`src/rtl/mips_fetch_unit.sv`:
```
// Instruction-fetch / PC stage: fetches a word over a req/ready handshake, holds it for the
// controller, then steps the PC to PC+4, the branch target or the jump target.
module mips_fetch_unit #(
    parameter logic [31:0] RESET_PC = 32'h0000_0000,
    parameter int unsigned CNT_W    = 32
) (
    input  logic             clk,
    input  logic             reset_n,
    output logic             imem_req,
    output logic [31:0]      imem_addr,
    input  logic             imem_ready,
    input  logic [31:0]      imem_rdata,
    input  logic             step,
    input  logic             pcsrc,
    input  logic             jump,
    input  logic [31:0]      signimm,
    output logic [31:0]      instr,
    output logic [5:0]       op,
    output logic [5:0]       funct,
    output logic             instr_valid,
    output logic [31:0]      pc,
    output logic [31:0]      pcplus4,
    output logic [CNT_W-1:0] retired
);

    typedef enum logic {FETCH = 1'b0, HOLD = 1'b1} state_t;

    state_t      state, state_nxt;
    logic        fetch_done, retire;
    logic [31:0] pcbranch, pcjump, pcnext;

    assign fetch_done = (state == FETCH) && imem_ready;
    assign retire     = (state == HOLD) && step;

    always_ff @(posedge clk or negedge reset_n) begin
        if (!reset_n) state <= FETCH;
        else          state <= state_nxt;
    end

    always_comb begin
        state_nxt = state;
        case (state)
            FETCH:   if (imem_ready) state_nxt = HOLD;
            HOLD:    if (step)       state_nxt = FETCH;
            default: state_nxt = FETCH;
        endcase
    end

    always_comb begin
        imem_req    = (state == FETCH);
        instr_valid = (state == HOLD);
    end

    // Branch/jump targets stay word aligned, so pc[1:0] never leaves 00.
    assign pcplus4  = pc + 32'd4;
    assign pcbranch = pcplus4 + (signimm << 2);
    assign pcjump   = {pcplus4[31:28], instr[25:0], 2'b00};
    assign pcnext   = jump ? pcjump : (pcsrc ? pcbranch : pcplus4);

    always_ff @(posedge clk or negedge reset_n) begin
        if (!reset_n) begin
            pc      <= RESET_PC;
            retired <= '0;
        end else if (retire) begin
            pc      <= pcnext;
            retired <= retired + {{(CNT_W-1){1'b0}}, 1'b1};
        end
    end

    always_ff @(posedge clk or negedge reset_n) begin
        if (!reset_n)        instr <= '0;
        else if (fetch_done) instr <= imem_rdata;
    end

    assign imem_addr = pc;
    assign op        = instr[31:26];
    assign funct     = instr[5:0];

endmodule

```
`config.mk`:
```
export PLATFORM = asap7
export DESIGN_NAME = mips_fetch_unit
export DESIGN_NICKNAME = d
export VERILOG_FILES = /design/src/rtl/mips_fetch_unit.sv
export SDC_FILE = /design/constraint.sdc
export NUM_CORES = 1
export LEC_CHECK = 0
export BUFFER_PORTS_ARGS = -buffer_cell BUFx2_ASAP7_75t_R
export CELL_PAD_IN_SITES_DETAIL_PLACEMENT = 1
export CELL_PAD_IN_SITES_GLOBAL_PLACEMENT = 1
export CORE_UTILIZATION = 47
export CORNER = WC
export CTS_CLUSTER_SIZE = 10
export DETAILED_ROUTE_END_ITERATION = 7
export PLACE_DENSITY = 0.95
export SLEW_MARGIN = 20
export SYNTH_ARGS = -nofsm -noshare
export SYNTH_HDL_FRONTEND = slang
export SYNTH_SLANG_ARGS = --single-unit
```
`constraint.sdc`:
```
# times in ps, capacitances in fF
create_clock -name clk -period 2260 [get_ports clk]
set_clock_uncertainty 15 [all_clocks]
set_input_delay 452 -clock clk [delete_from_list [all_inputs] [get_ports clk]]
set_output_delay 452 -clock clk [all_outputs]
set_load 1 [all_outputs]
```
Yosys cells after proc, flatten, opt, wreduce, memory -nomap -nowiden
Cells that the tools add are included.
{"block": "totals", "elab_cells": 15, "reg_bits": 97, "in_bits": 70, "out_inout_bits": 174}
{"block": "op_classes", "reduce_logical": 2, "muxes": 5, "n_bitwise": 1, "add_sub_neg": 3}
{"operator": "two-way mux 32 bit", "n": 2}
{"operator": "adder 32 x 1 -> 32 bit, second input constant", "n": 1}
{"operator": "adder 32 x 3 -> 32 bit, second input constant", "n": 1}
{"operator": "adder 32 bit", "n": 1}
{"operator": "logical AND 1 bit", "n": 2}
{"operator": "two-way mux 1 bit", "n": 2}
{"operator": "case mux 1 bit (2 select lines)", "n": 1}
{"operator": "NOT 1 bit", "n": 1}

Longest topological paths before layout
Gate-level depths: netlist (run 1).
{"block": "logic_depth", "depth_word": 4, "ltp_mapped": 15, "mapped_depth_nobuf": 14}

Least setup slack after synthesis (run 1)
No wires, ideal clock.
{"block": "synth_path", "path_type": "in2reg", "from": "in signimm[0]", "to": "reg pc[27] (netlist: imem_addr[27])", "setup_time_ps": 14.0, "path_stages": 13, "arrival_ps": 1053.5, "slack_ps": 1177.4, "t_required_ps": 2231.0, "n_path_buf": 0, "cell_sequence": "NAND2x1 FAx1 FAx1 AOI221x1 AO221x1 AO32x1 AO211x2 AO32x1 AO21x1 AO221x1 XOR2x2 AND4x1 NOR3x1"}
{"block": "synth_between", "elab_chain_cells": 3}
{"item": "start, declared", "line": "16", "source": "input logic [31:0] signimm,"}
{"item": "adder 32 bit", "line": "56", "source": "assign pcbranch = pcplus4 + (signimm << 2);"}
{"item": "two-way mux 32 bit (2 in series)", "line": "58", "source": "assign pcnext = jump ? pcjump : (pcsrc ? pcbranch : pcplus4);"}
{"item": "end signal, assigned", "line": "65", "source": "pc <= pcnext;"}
{"item": "end, declared", "line": "21", "source": "output logic [31:0] pc,"}
No other way between the ends.
A chain may end at the register's enable or synchronous reset.

Worst setup path after layout (run 1)
{"block": "layout_path", "from": "reg pc[9] (netlist: imem_addr[9])", "to": "out pcplus4[31]"}
{"block": "layout_between", "elab_chain_cells": 1}
{"item": "adder 32 x 3 -> 32 bit", "line": "55", "source": "assign pcplus4 = pc + 32'd4;"}
{"item": "end, declared", "line": "22", "source": "output logic [31:0] pcplus4,"}
No other way between the ends.

==> run summary, run 1 <==
Status - complete, no violations
Number of buffers inserted to repair setup after CTS - 0
Post-layout instance count excluding filler cells - 1455
Worst Max-Slew Pin Slew - 232.5 ps
Multi-input gate area - 82.86 um2
Number of buffers added on ports - 235
Final critical-path setup slack - 974.7 ps
Count of hold buffers inserted by post-cts repair - 0
RSZ-0062 raised after global routing - no
Worst hold-check path type - reg2reg
Max-Cap Viols - 0
Die height - 18.84 um
Vias in the first global route - 10500
Largest net degree at the start of global routing - 63
Cell count after placement - 1433
CP max stage delay - 145 ps
Worst slack on hold paths - 75.08 ps
Number of search-and-repair iterations in the first detailed-routing pass - 4
Most frequent cells in the layout - 246 x BUFx2_ASAP7_75t_R, 139 x INVx1_ASAP7_75t_R, 95 x DFFASRHQNx1_ASAP7_75t_R, 95 x TIEHIx1_ASAP7_75t_R, 93 x XNOR2x2_ASAP7_75t_R
Count of endpoints failing hold in the final timing report - 0
Worst-case clock buffer depth - 2
Max-Slew Margin vs Limit - 27.34%
Detail Placement HPWL - 2907 um
Sequence of cells on the critical path - OR3x1 > BUFx2 > OR5x1 > OR3x1 > OR3x1 > OR3x1 > XNOR2x2 > INVx1 > BUFx2
Static leakage - 1522 nW
Unique cell type count in the Yosys netlist - 46
Number of buffers added by the clock tree synthesis step - 9
Slack of the worst reg-to-reg path - 1278 ps
Startpoint of the most critical register-to-register path - imem_addr[2]$_DFFE_PN0P_
Worst setup SP type - flip-flop
Clock tree from TritonCTS - done
Worst path required time - 1793 ps
Floorplan row count - 62
Power density normalized to cell area - 1679 nW/um2
Clock latency of the later-clocked register in the worst-skew pair - 101 ps
Proportion of synthesized chip area in sequential cells - 27.03%
Final sum of negative setup slack - 0 ps
Worst voltage drop across the vdd grid - 676.9 uV
Filler cell count - 2094
Category of the worst setup path capture point - output pin
Warning count from the yosys run - 1
Synthesized instance count - 1074
Area occupied by registers - 36.01 um2
Die Footprint - 354.8 um2
Detailed-routing wirelength on M2 - 1309 um
Largest driver fanout on the critical path - 19
Switching share of power - 44.24%
Average wire per standard cell - 2.583 um
Nets - 1398
Post-synthesis cell area - 133.2 um2
End of the worst register-to-register path - imem_addr[26]$_DFFE_PN0P_
M4 wire len - 444 um
Clock Root Buffer - BUFx4_ASAP7_75t_R
Remaining global-route overflow - 0
Endpoint of the worst hold path - imem_addr[6]$_DFFE_PN0P_
Horizontal die dimension - 18.84 um
Cell with the biggest individual delay on the critical path - DFFASRHQNx1_ASAP7_75t_R
CP arrival - 818 ps
Max Fclk - 0.7781 GHz
Initial core utilization - 47.39%
I/O pins - 244
Beginning of the worst hold path - imem_addr[6]$_DFFE_PN0P_
Core ar. - 281.1 um2
Mean post-synth cell area - 0.1240 um2
Internal Power - 142.9 uW
Shortest clock period the worst path allows after layout - 1285 ps
Hold-critical path depth - 1
Seq pwr share - 23.5%
Remaining DRCs - 0
Count of final max-slew check failures - 0
Proportion of power drawn by the clock network - 8.5%
Drt first-iter violations - 255
Flip-flop and latch count after synthesis - 95
Finished layout cell area - 154.2 um2
Comb pwr share - 68.0%
Kind of critical path - reg2out
Via count - 11300
Avg Vias per Cell - 7.768
Most prevalent standard cell on the critical path - OR3x1_ASAP7_75t_R
GP Congestion - 0.5707
Sum of buffers and inverters on the critical path - 3
Overall routing resource usage - 12.46%
Growth of design area from synthesis to finish - 15.76%
Post-CTS resize count - 0
Area after detailed placement - 151.0 um2
Antenna cell count - 0
DRT antenna net count - 0
CTS sink count - 95
Total of endpoints with negative setup slack in the final report - 0
Share of final-layout standard cells stronger than drive strength 1 - 40.65%
Post-placement setup slack - 1070 ps
Clk pin slew, worst setup/hold paths - 44 ps
Cell family with most CP delay - simple AND/OR/NAND/NOR gates
Final period utilization - 56.87%
Leading cell type in the layout, fill and taps excluded - BUFx2_ASAP7_75t_R
Global-route wire length before repair - 5685 um
M3 wire len - 1888 um
Htree depth - 3
Worst Reg2Reg Path Length in Cells - 12
Detailed Route WL - 3758 um
Switching Power - 114.6 uW
## metrics by stage
step | utilization (%) | power (mW)
3_3_place_gp | 53.71 | 0.2329
6_report | 54.85 | 0.2589
2_1_floorplan | - | 0.2002
4_1_cts | 54.41 | 0.2582
3_5_place_dp | 53.71 | 0.2360
5_1_grt | 54.85 | 0.2689
## worst max path at each step
stage / start / end / depth (start not counted)
floorplan: signimm[0] / imem_addr[27]$_DFFE_PN0P_ / 13
global placement: signimm[0] / imem_addr[27]$_DFFE_PN0P_ / 14
global route: imem_addr[9]$_DFFE_PN0P_ / pcplus4[31] / 9
detailed placement: signimm[0] / imem_addr[27]$_DFFE_PN0P_ / 14
finish: imem_addr[9]$_DFFE_PN0P_ / pcplus4[31] / 9
CTS: imem_addr[9]$_DFFE_PN0P_ / pcplus4[31] / 9
## area by class of cell
cell class / instances / share of cell area [%]
Tap cell: 124 / 2.345
Clock inverter: 5 / 0.5862
Multi-Input combinational cell: 727 / 53.73
Tie cell: 101 / 2.865
Inverter: 141 / 4.018
Sequential cell: 95 / 23.35
Timing Repair Buffer: 251 / 12.41
Clock buffer: 11 / 0.6902
## worst register-to-register path, stage delays in order, from the launching register on
cell	delay, ps
DFFASRHQNx1_ASAP7_75t_R	159
OR5x1_ASAP7_75t_R	111
BUFx2_ASAP7_75t_R	100
OR3x1_ASAP7_75t_R	84
XNOR2x2_ASAP7_75t_R	75
XNOR2x2_ASAP7_75t_R	74
OR4x1_ASAP7_75t_R	63
AOI211x1_ASAP7_75t_R	38
OA31x2_ASAP7_75t_R	69
AO21x2_ASAP7_75t_R	52
XNOR2x1_ASAP7_75t_R	42
AND4x1_ASAP7_75t_R	51
OR3x2_ASAP7_75t_R	25
## cell families after synthesis
kind of cell,share of synthesized area [%]
DFF,27.03
AOI/OAI and AO/OA,22.25
and+or+nand+nor,24.65
other,0.06567
xor gates and xnor gates,13.02
adders and majority gates,2.276
buffers and inverters,10.70
## registers in the layout (all words and copies together) (netlist names)
register     flops
retired         32
instr_valid      1
imem_addr       30
instr           32
## cells in the mapped netlist (all sizes together)
| master | n | area (um2) |
|---|---|---|
| OR3 | 63 | 5.526 |
| AO33 | 1 | 0.1458 |
| AND4 | 20 | 2.041 |
| AOI211 | 8 | 1.400 |
| AND3 | 69 | 6.036 |
| XOR2 | 13 | 2.085 |
| DFFASRHQN | 95 | 36.01 |
| OA211 | 25 | 2.916 |
| AO221 | 12 | 1.750 |
| OR2 | 25 | 2.187 |
| AO21 | 91 | 7.975 |
| OA221 | 2 | 0.4666 |
| FA | 2 | 0.4082 |
| OA31 | 8 | 1.750 |
| OA22 | 1 | 0.1458 |
| AOI22 | 5 | 0.7290 |
| INV | 141 | 6.197 |
| OAI22 | 2 | 0.2916 |
| AOI221 | 5 | 1.021 |
| XNOR2 | 95 | 15.27 |
| TIEHI | 1 | 0.04374 |
| NAND2 | 43 | 3.762 |
| NOR3 | 12 | 1.925 |
| AO222 | 1 | 0.1750 |
| NOR2 | 25 | 2.187 |
| AO31 | 4 | 0.9331 |
| AO22 | 3 | 0.3937 |
| AND5 | 4 | 0.4666 |
| MAJ | 20 | 2.624 |
| OA21 | 25 | 2.552 |
| AOI21 | 20 | 2.333 |
| OR4 | 25 | 2.552 |
| BUF | 109 | 8.063 |
| OAI21 | 22 | 2.566 |
| AO211 | 5 | 1.166 |
| AND2 | 47 | 4.112 |
| NAND3 | 4 | 0.6415 |
| AO32 | 8 | 0.9331 |
| OR5 | 12 | 1.400 |
| TIELO | 1 | 0.04374 |
## power groups by stage
stage / Combinational (mW) / Sequential, mW / Clock [mW]
after floorplan: 0.146 / 0.0540 / 0
after global placement: 0.172 / 0.0612 / 0
after detailed placement: 0.174 / 0.0616 / 0
after CTS: 0.175 / 0.0606 / 0.0222
after global routing: 0.184 / 0.0618 / 0.0234
final: 0.176 / 0.0608 / 0.0220
## routing by layer
layer / up-vias / GRT usage, % / part of all wire (%)
M1: 4043 / - / -
M2: 6291 / 27.44 / 35
M3: 821 / 25.90 / 50
M4: 148 / 4.218 / 12
M5: 0 / 3.066 / 3.1
M6: 0 / 0 / 0
M7: - / 0 / 0
Note: power is estimated with default switching activity, not from simulation.
==> inputs of run 2 (changes only) <==
--- a/config.mk
+++ b/config.mk
@@ -8,11 +8,11 @@
 export BUFFER_PORTS_ARGS = -buffer_cell BUFx2_ASAP7_75t_R
 export CELL_PAD_IN_SITES_DETAIL_PLACEMENT = 1
 export CELL_PAD_IN_SITES_GLOBAL_PLACEMENT = 1
-export CORE_UTILIZATION = 47
+export CORE_UTILIZATION = 39
 export CORNER = WC
 export CTS_CLUSTER_SIZE = 10
 export DETAILED_ROUTE_END_ITERATION = 7
-export PLACE_DENSITY = 0.95
+export PLACE_DENSITY = 0.86
 export SLEW_MARGIN = 20
 export SYNTH_ARGS = -nofsm -noshare
 export SYNTH_HDL_FRONTEND = slang
==> constraint.sdc (replaced) <==
# times in ps, capacitances in fF
create_clock -name clk -period 1120 [get_ports clk]
set_clock_uncertainty 15 [all_clocks]
set_input_delay 224 -clock clk [delete_from_list [all_inputs] [get_ports clk]]
set_output_delay 224 -clock clk [all_outputs]
set_load 1 [all_outputs]
==> run summary, run 2 (synthesis results as in run 1) <==
Status - complete, no violations (unchanged)
Count of endpoints failing hold in the final timing report - 0 (unchanged)
Worst voltage drop across the vdd grid - 913.0 uV (was 676.9 uV)
Average wire per standard cell - 2.540 um (was 2.583 um)
Number of buffers inserted to repair setup after CTS - 0 (unchanged)
Multi-input gate area - 82.86 um2 (unchanged)
Count of final max-slew check failures - 0 (unchanged)
Clock Root Buffer - BUFx4_ASAP7_75t_R (unchanged)
Worst-case clock buffer depth - 2 (unchanged)
Finished layout cell area - 154.2 um2 (unchanged)
Max Fclk - 0.9376 GHz
Remaining DRCs - 0 (unchanged)
Startpoint of the most critical register-to-register path - imem_addr[2]$_DFFE_PN0P_ (unchanged)
Vias in the first global route - 10440 (was 10500)
End of the worst register-to-register path - imem_addr[27]$_DFFE_PN0P_ (was imem_addr[26]$_DFFE_PN0P_)
Detailed-routing wirelength on M2 - 1345 um (was 1309 um)
Antenna cell count - 0 (unchanged)
Detail Placement HPWL - 2895 um (was 2907 um)
Initial core utilization - 39.40% (was 47.39%)
Max-Slew Margin vs Limit - 29.20% (was 27.34%)
Number of buffers added by the clock tree synthesis step - 9 (unchanged)
Share of final-layout standard cells stronger than drive strength 1 - 40.51% (was 40.65%)
Count of hold buffers inserted by post-cts repair - 0 (unchanged)
RSZ-0062 raised after global routing - no (unchanged)
Die Footprint - 419.5 um2 (was 354.8 um2)
Drt first-iter violations - 297 (was 255)
Beginning of the worst hold path - imem_addr[6]$_DFFE_PN0P_ (unchanged)
Category of the worst setup path capture point - output pin (unchanged)
Nets - 1395 (was 1398)
Largest driver fanout on the critical path - 11 (was 19)
Static leakage - 1512 nW (was 1522 nW)
Hold-critical path depth - 1 (unchanged)
Worst Reg2Reg Path Length in Cells - 12 (unchanged)
Htree depth - 3 (unchanged)
Global-route wire length before repair - 5546 um (was 5685 um)
Post-CTS resize count - 0 (unchanged)
M4 wire len - 406 um (was 444 um)
Worst hold-check path type - reg2reg (unchanged)
Final period utilization - 95.23%
Core ar. - 338.1 um2 (was 281.1 um2)
Horizontal die dimension - 20.48 um (was 18.84 um)
Worst path required time - 881 ps (was 1793 ps)
Via count - 11050 (was 11300)
Core utilization of the finished layout - 45.61% (was 54.85%)
Detailed Route WL - 3718 um (was 3758 um)
Endpoint of the worst hold path - imem_addr[6]$_DFFE_PN0P_ (unchanged)
Number of buffers added on ports - 235 (unchanged)
Clock tree from TritonCTS - done (unchanged)
Remaining global-route overflow - 0 (unchanged)
Filler cell count - 2314 (was 2094)
Die height - 20.48 um (was 18.84 um)
Overall routing resource usage - 10.48% (was 12.46%)
Worst Max-Slew Pin Slew - 226.6 ps (was 232.5 ps)
Power density normalized to cell area - 3389 nW/um2 (was 1679 nW/um2)
Worst slack on hold paths - 73.02 ps (was 75.08 ps)
Area after detailed placement - 151.4 um2 (was 151.0 um2)
Most frequent cells in the layout - 243 x BUFx2_ASAP7_75t_R, 139 x INVx1_ASAP7_75t_R, 95 x DFFASRHQNx1_ASAP7_75t_R, 95 x TIEHIx1_ASAP7_75t_R, 93 x XNOR2x2_ASAP7_75t_R (was 246 x BUFx2_ASAP7_75t_R, 139 x INVx1_ASAP7_75t_R, 95 x DFFASRHQNx1_ASAP7_75t_R, 95 x TIEHIx1_ASAP7_75t_R, 93 x XNOR2x2_ASAP7_75t_R)
DRT antenna net count - 0 (unchanged)
Worst setup SP type - flip-flop (unchanged)
Clk pin slew, worst setup/hold paths - 48 ps (was 44 ps)
CP arrival - 828 ps (was 818 ps)
Overall power of the completed layout - 522.7 uW (was 258.9 uW)
CTS sink count - 95 (unchanged)
Clock latency of the later-clocked register in the worst-skew pair - 102 ps (was 101 ps)
Largest net degree at the start of global routing - 54 (was 63)
Shortest clock period the worst path allows after layout - 1067 ps
Max-Cap Viols - 0 (unchanged)
I/O pins - 244 (unchanged)
Kind of critical path - reg2out (unchanged)
Slack of the worst reg-to-reg path - 151 ps (was 1278 ps)
GP Congestion - 0.5767 (was 0.5707)
Growth of design area from synthesis to finish - 15.76% (unchanged)
M3 wire len - 1796 um (was 1888 um)
Leading cell type in the layout, fill and taps excluded - BUFx2_ASAP7_75t_R (unchanged)
Final sum of negative setup slack - 0 ps (unchanged)
Floorplan row count - 68 (was 62)
Avg Vias per Cell - 7.547 (was 7.768)
Total of endpoints with negative setup slack in the final report - 0 (unchanged)
Number of search-and-repair iterations in the first detailed-routing pass - 4 (unchanged)
Area occupied by registers - 36.01 um2 (unchanged)
-- run 2: how the worst max path moves through the flow --
stage               cells past startpoint                startpoint                        end  slack, ps
global route                            8  imem_addr[2]$_DFFE_PN0P_                pcplus4[31]         31
detailed placement                     14                signimm[0]  imem_addr[27]$_DFFE_PN0P_        155
global placement                       14                signimm[0]  imem_addr[27]$_DFFE_PN0P_        160
floorplan                              13                signimm[0]  imem_addr[27]$_DFFE_PN0P_        265
finish                                  8  imem_addr[2]$_DFFE_PN0P_                pcplus4[31]         53
CTS                                     8  imem_addr[2]$_DFFE_PN0P_                pcplus4[31]         56
-- run 2: through the flow --
step / worst slack [ps] / instances
after CTS: 56.17 / 1462
after floorplan: 265.4 / 1173
after global placement: 160.4 / 1446
final: 53.45 / 1464
after detailed placement: 155.0 / 1446
after global routing: 31.12 / 1464
-- run 2: power by group --
part	internal [mW]	total [mW]	switching, mW
registers	0.0930	0.121	0.0280
clock network	0.0151	0.0474	0.0322
logic	0.180	0.354	0.173
-- run 2: area by class of cell --
type                            instances  share of cell area (%)
Clock buffer                            9                  0.5956
Clock inverter                          7                  0.8793
Inverter                              141                   4.018
Multi-Input combinational cell        727                   53.73
Sequential cell                        95                   23.35
Tap cell                              136                   2.572
Tie cell                              101                   2.865
Timing Repair Buffer                  248                   11.99
-- run 2: critical path, cell delays in order, from the launching register on --
cell and delay [ps]:
DFFASRHQNx1_ASAP7_75t_R 158, OR5x1_ASAP7_75t_R 127, OR5x1_ASAP7_75t_R 125, OR3x1_ASAP7_75t_R 75, OR3x1_ASAP7_75t_R 64, OR3x1_ASAP7_75t_R 55
XNOR2x2_ASAP7_75t_R 55, INVx1_ASAP7_75t_R 24, BUFx2_ASAP7_75t_R 35
-- run 2: metal layers --
layer | part of all wire, % | vias to the layer above | track usage [%]
M7 | 0 | - | 0
M6 | 0.16 | 0 | 0
M5 | 4.4 | 2 | 2.864
M4 | 11 | 155 | 3.717
M3 | 48 | 706 | 21.40
M2 | 36 | 6148 | 23.15
M1 | - | 4038 | -
==> inputs of run 3 (changes only) <==
--- a/config.mk
+++ b/config.mk
@@ -10,8 +10,10 @@
 export CELL_PAD_IN_SITES_GLOBAL_PLACEMENT = 1
 export CORE_UTILIZATION = 39
 export CORNER = WC
+export CTS_BUF_LIST = BUFx16f_ASAP7_75t_R
 export CTS_CLUSTER_SIZE = 10
 export DETAILED_ROUTE_END_ITERATION = 7
+export MAX_ROUTING_LAYER = M5
 export PLACE_DENSITY = 0.86
 export SLEW_MARGIN = 20
 export SYNTH_ARGS = -nofsm -noshare
==> run summary, run 3 (synthesis results as in run 1) <==
Worst-case clock buffer depth - 2 (unchanged)
Final critical-path setup slack - 103.4 ps (was 53.45 ps)
Kind of critical path - reg2out (unchanged)
Sequence of cells on the critical path - OR5x1 > OR5x1 > OR3x1 > OR3x1 > OR3x1 > XNOR2x2 > INVx1 > BUFx2 (unchanged)
Share of final-layout standard cells stronger than drive strength 1 - 40.47% (was 40.51%)
Cell count after placement - 1445 (was 1446)
Switching share of power - 42.42% (was 44.62%)
CTS sink count - 95 (unchanged)
Worst Max-Slew Pin Slew - 225.9 ps (was 226.6 ps)
Avg Vias per Cell - 7.467 (was 7.547)
Switching Power - 237.1 uW (was 233.2 uW)
Shortest clock period the worst path allows after layout - 1017 ps (was 1067 ps)
Clock tree from TritonCTS - done (unchanged)
Final period utilization - 90.77% (was 95.23%)
Nets - 1394 (was 1395)
Sum of buffers and inverters on the critical path - 2 (unchanged)
Max Fclk - 0.9837 GHz (was 0.9376 GHz)
Initial core utilization - 39.40% (unchanged)
Floorplan row count - 68 (unchanged)
Remaining global-route overflow - 0 (unchanged)
Worst setup SP type - flip-flop (unchanged)
CP max stage delay - 146 ps (was 158 ps)
I/O pins - 244 (unchanged)
Total of endpoints with negative setup slack in the final report - 0 (unchanged)
Worst voltage drop across the vdd grid - 1063 uV (was 913.0 uV)
Power density normalized to cell area - 3585 nW/um2 (was 3389 nW/um2)
Proportion of power drawn by the clock network - 14.9% (was 9.1%)
Seq pwr share - 21.9% (was 23.2%)
Remaining DRCs - 0 (unchanged)
Number of buffers inserted to repair setup after CTS - 0 (unchanged)
Overall power of the completed layout - 559.0 uW (was 522.7 uW)
Comb pwr share - 63.2% (was 67.7%)
Final sum of negative setup slack - 0 ps (unchanged)
Most frequent cells in the layout - 241 x BUFx2_ASAP7_75t_R, 139 x INVx1_ASAP7_75t_R, 95 x DFFASRHQNx1_ASAP7_75t_R, 95 x TIEHIx1_ASAP7_75t_R, 93 x XNOR2x2_ASAP7_75t_R (was 243 x BUFx2_ASAP7_75t_R, 139 x INVx1_ASAP7_75t_R, 95 x DFFASRHQNx1_ASAP7_75t_R, 95 x TIEHIx1_ASAP7_75t_R, 93 x XNOR2x2_ASAP7_75t_R)
Internal Power - 320.3 uW (was 288.0 uW)
Count of endpoints failing hold in the final timing report - 0 (unchanged)
Antenna cell count - 0 (unchanged)
Htree depth - 3 (unchanged)
Die Footprint - 419.5 um2 (unchanged)
Post-layout instance count excluding filler cells - 1463 (was 1464)
Worst hold-check path type - reg2reg (unchanged)
GP Congestion - 0.6393 (was 0.5767)
Post-placement setup slack - 149.9 ps (was 155.0 ps)
Number of buffers added on ports - 235 (unchanged)
Category of the worst setup path capture point - output pin (unchanged)
Post-CTS resize count - 0 (unchanged)
Die height - 20.48 um (unchanged)
Drt first-iter violations - 280 (was 297)
Via count - 10920 (was 11050)
Status - complete, no violations (unchanged)
Vias in the first global route - 10430 (was 10440)
Core ar. - 338.1 um2 (unchanged)
Clk pin slew, worst setup/hold paths - 19 ps (was 48 ps)
Largest net degree at the start of global routing - 54 (unchanged)
Cell family with most CP delay - simple AND/OR/NAND/NOR gates (unchanged)
Number of buffers added by the clock tree synthesis step - 9 (unchanged)
Global-route wire length before repair - 5582 um (was 5546 um)
Count of hold buffers inserted by post-cts repair - 0 (unchanged)
Number of search-and-repair iterations in the first detailed-routing pass - 4 (unchanged)
Count of final max-slew check failures - 0 (unchanged)
Max-Cap Viols - 0 (unchanged)
Area after detailed placement - 151.4 um2 (about the same)
Overall routing resource usage - 13.77% (was 10.48%)
Detailed Route WL - 3707 um (was 3718 um)
Detail Placement HPWL - 2907 um (was 2895 um)
Clock Root Buffer - BUFx16f_ASAP7_75t_R (was BUFx4_ASAP7_75t_R)
Average wire per standard cell - 2.534 um (was 2.540 um)
Growth of design area from synthesis to finish - 17.04% (was 15.76%)
Finished layout cell area - 155.9 um2 (was 154.2 um2)
Horizontal die dimension - 20.48 um (unchanged)
Clock latency of the later-clocked register in the worst-skew pair - 69 ps (was 102 ps)
RSZ-0062 raised after global routing - no (unchanged)
Most prevalent standard cell on the critical path - OR3x1_ASAP7_75t_R (unchanged)
Worst path required time - 881 ps (about the same)
CP arrival - 778 ps (was 828 ps)
Static leakage - 1559 nW (was 1512 nW)
Cell with the biggest individual delay on the critical path - DFFASRHQNx1_ASAP7_75t_R (unchanged)
Max-Slew Margin vs Limit - 29.40% (was 29.20%)
DRT antenna net count - 0 (unchanged)
Leading cell type in the layout, fill and taps excluded - BUFx2_ASAP7_75t_R (unchanged)
Largest driver fanout on the critical path - 11 (unchanged)
run 3: power by group through the flow:
stage | Clock, mW | Combinational [mW] | Sequential, mW
3_5_place_dp | 0 | 0.352 | 0.123
4_1_cts | 0.0840 | 0.354 | 0.122
3_3_place_gp | 0 | 0.348 | 0.122
2_1_floorplan | 0 | 0.294 | 0.109
5_1_grt | 0.0867 | 0.370 | 0.124
6_report | 0.0834 | 0.353 | 0.122
run 3: worst paths after layout:
check | startpoint | slack, ps | depth (start not counted) | end
min in group asynchronous | reset_n | 175 | 1 | instr[5]$_DFFE_PN0P_
worst max-delay path | imem_addr[2]$_DFFE_PN0P_ | 103 | 8 | pcplus4[31]
worst min-delay path | imem_addr[6]$_DFFE_PN0P_ | 76 | 1 | imem_addr[6]$_DFFE_PN0P_
worst min register to register | imem_addr[6]$_DFFE_PN0P_ | 76 | 1 | imem_addr[6]$_DFFE_PN0P_
worst max register to register | imem_addr[2]$_DFFE_PN0P_ | 151 | 12 | imem_addr[26]$_DFFE_PN0P_
max in group asynchronous | reset_n | 727 | 3 | instr[20]$_DFFE_PN0P_
run 3: metal layers:
layer | GRT usage [%] | part of all wire (%) | routed length, um
M2 | 23.77 | 38 | 1392
M3 | 21.74 | 48 | 1794
M4 | 3.350 | 9.8 | 364
M5 | 2.668 | 4.2 | 155
M6 | - | 0 | 0
M7 | - | 0 | 0
run 3: cell type report:
cell class	instances	area (um2)
Sequential cell	95	36.01
Multi-Input combinational cell	727	82.86
Clock buffer	9	2.887
Timing Repair Buffer	247	18.40
Tap cell	136	3.966
Fill cell	2323	182.2
Inverter	141	6.197
Tie cell	101	4.418
Clock inverter	7	1.181
run 3: through the flow:
step                hold WS [ps]  utilization, %
floorplan                  70.66               -
global placement           73.79           44.78
detailed placement         74.66           44.78
CTS                        76.53           45.98
global route               79.89           46.12
finish                     75.94           46.12
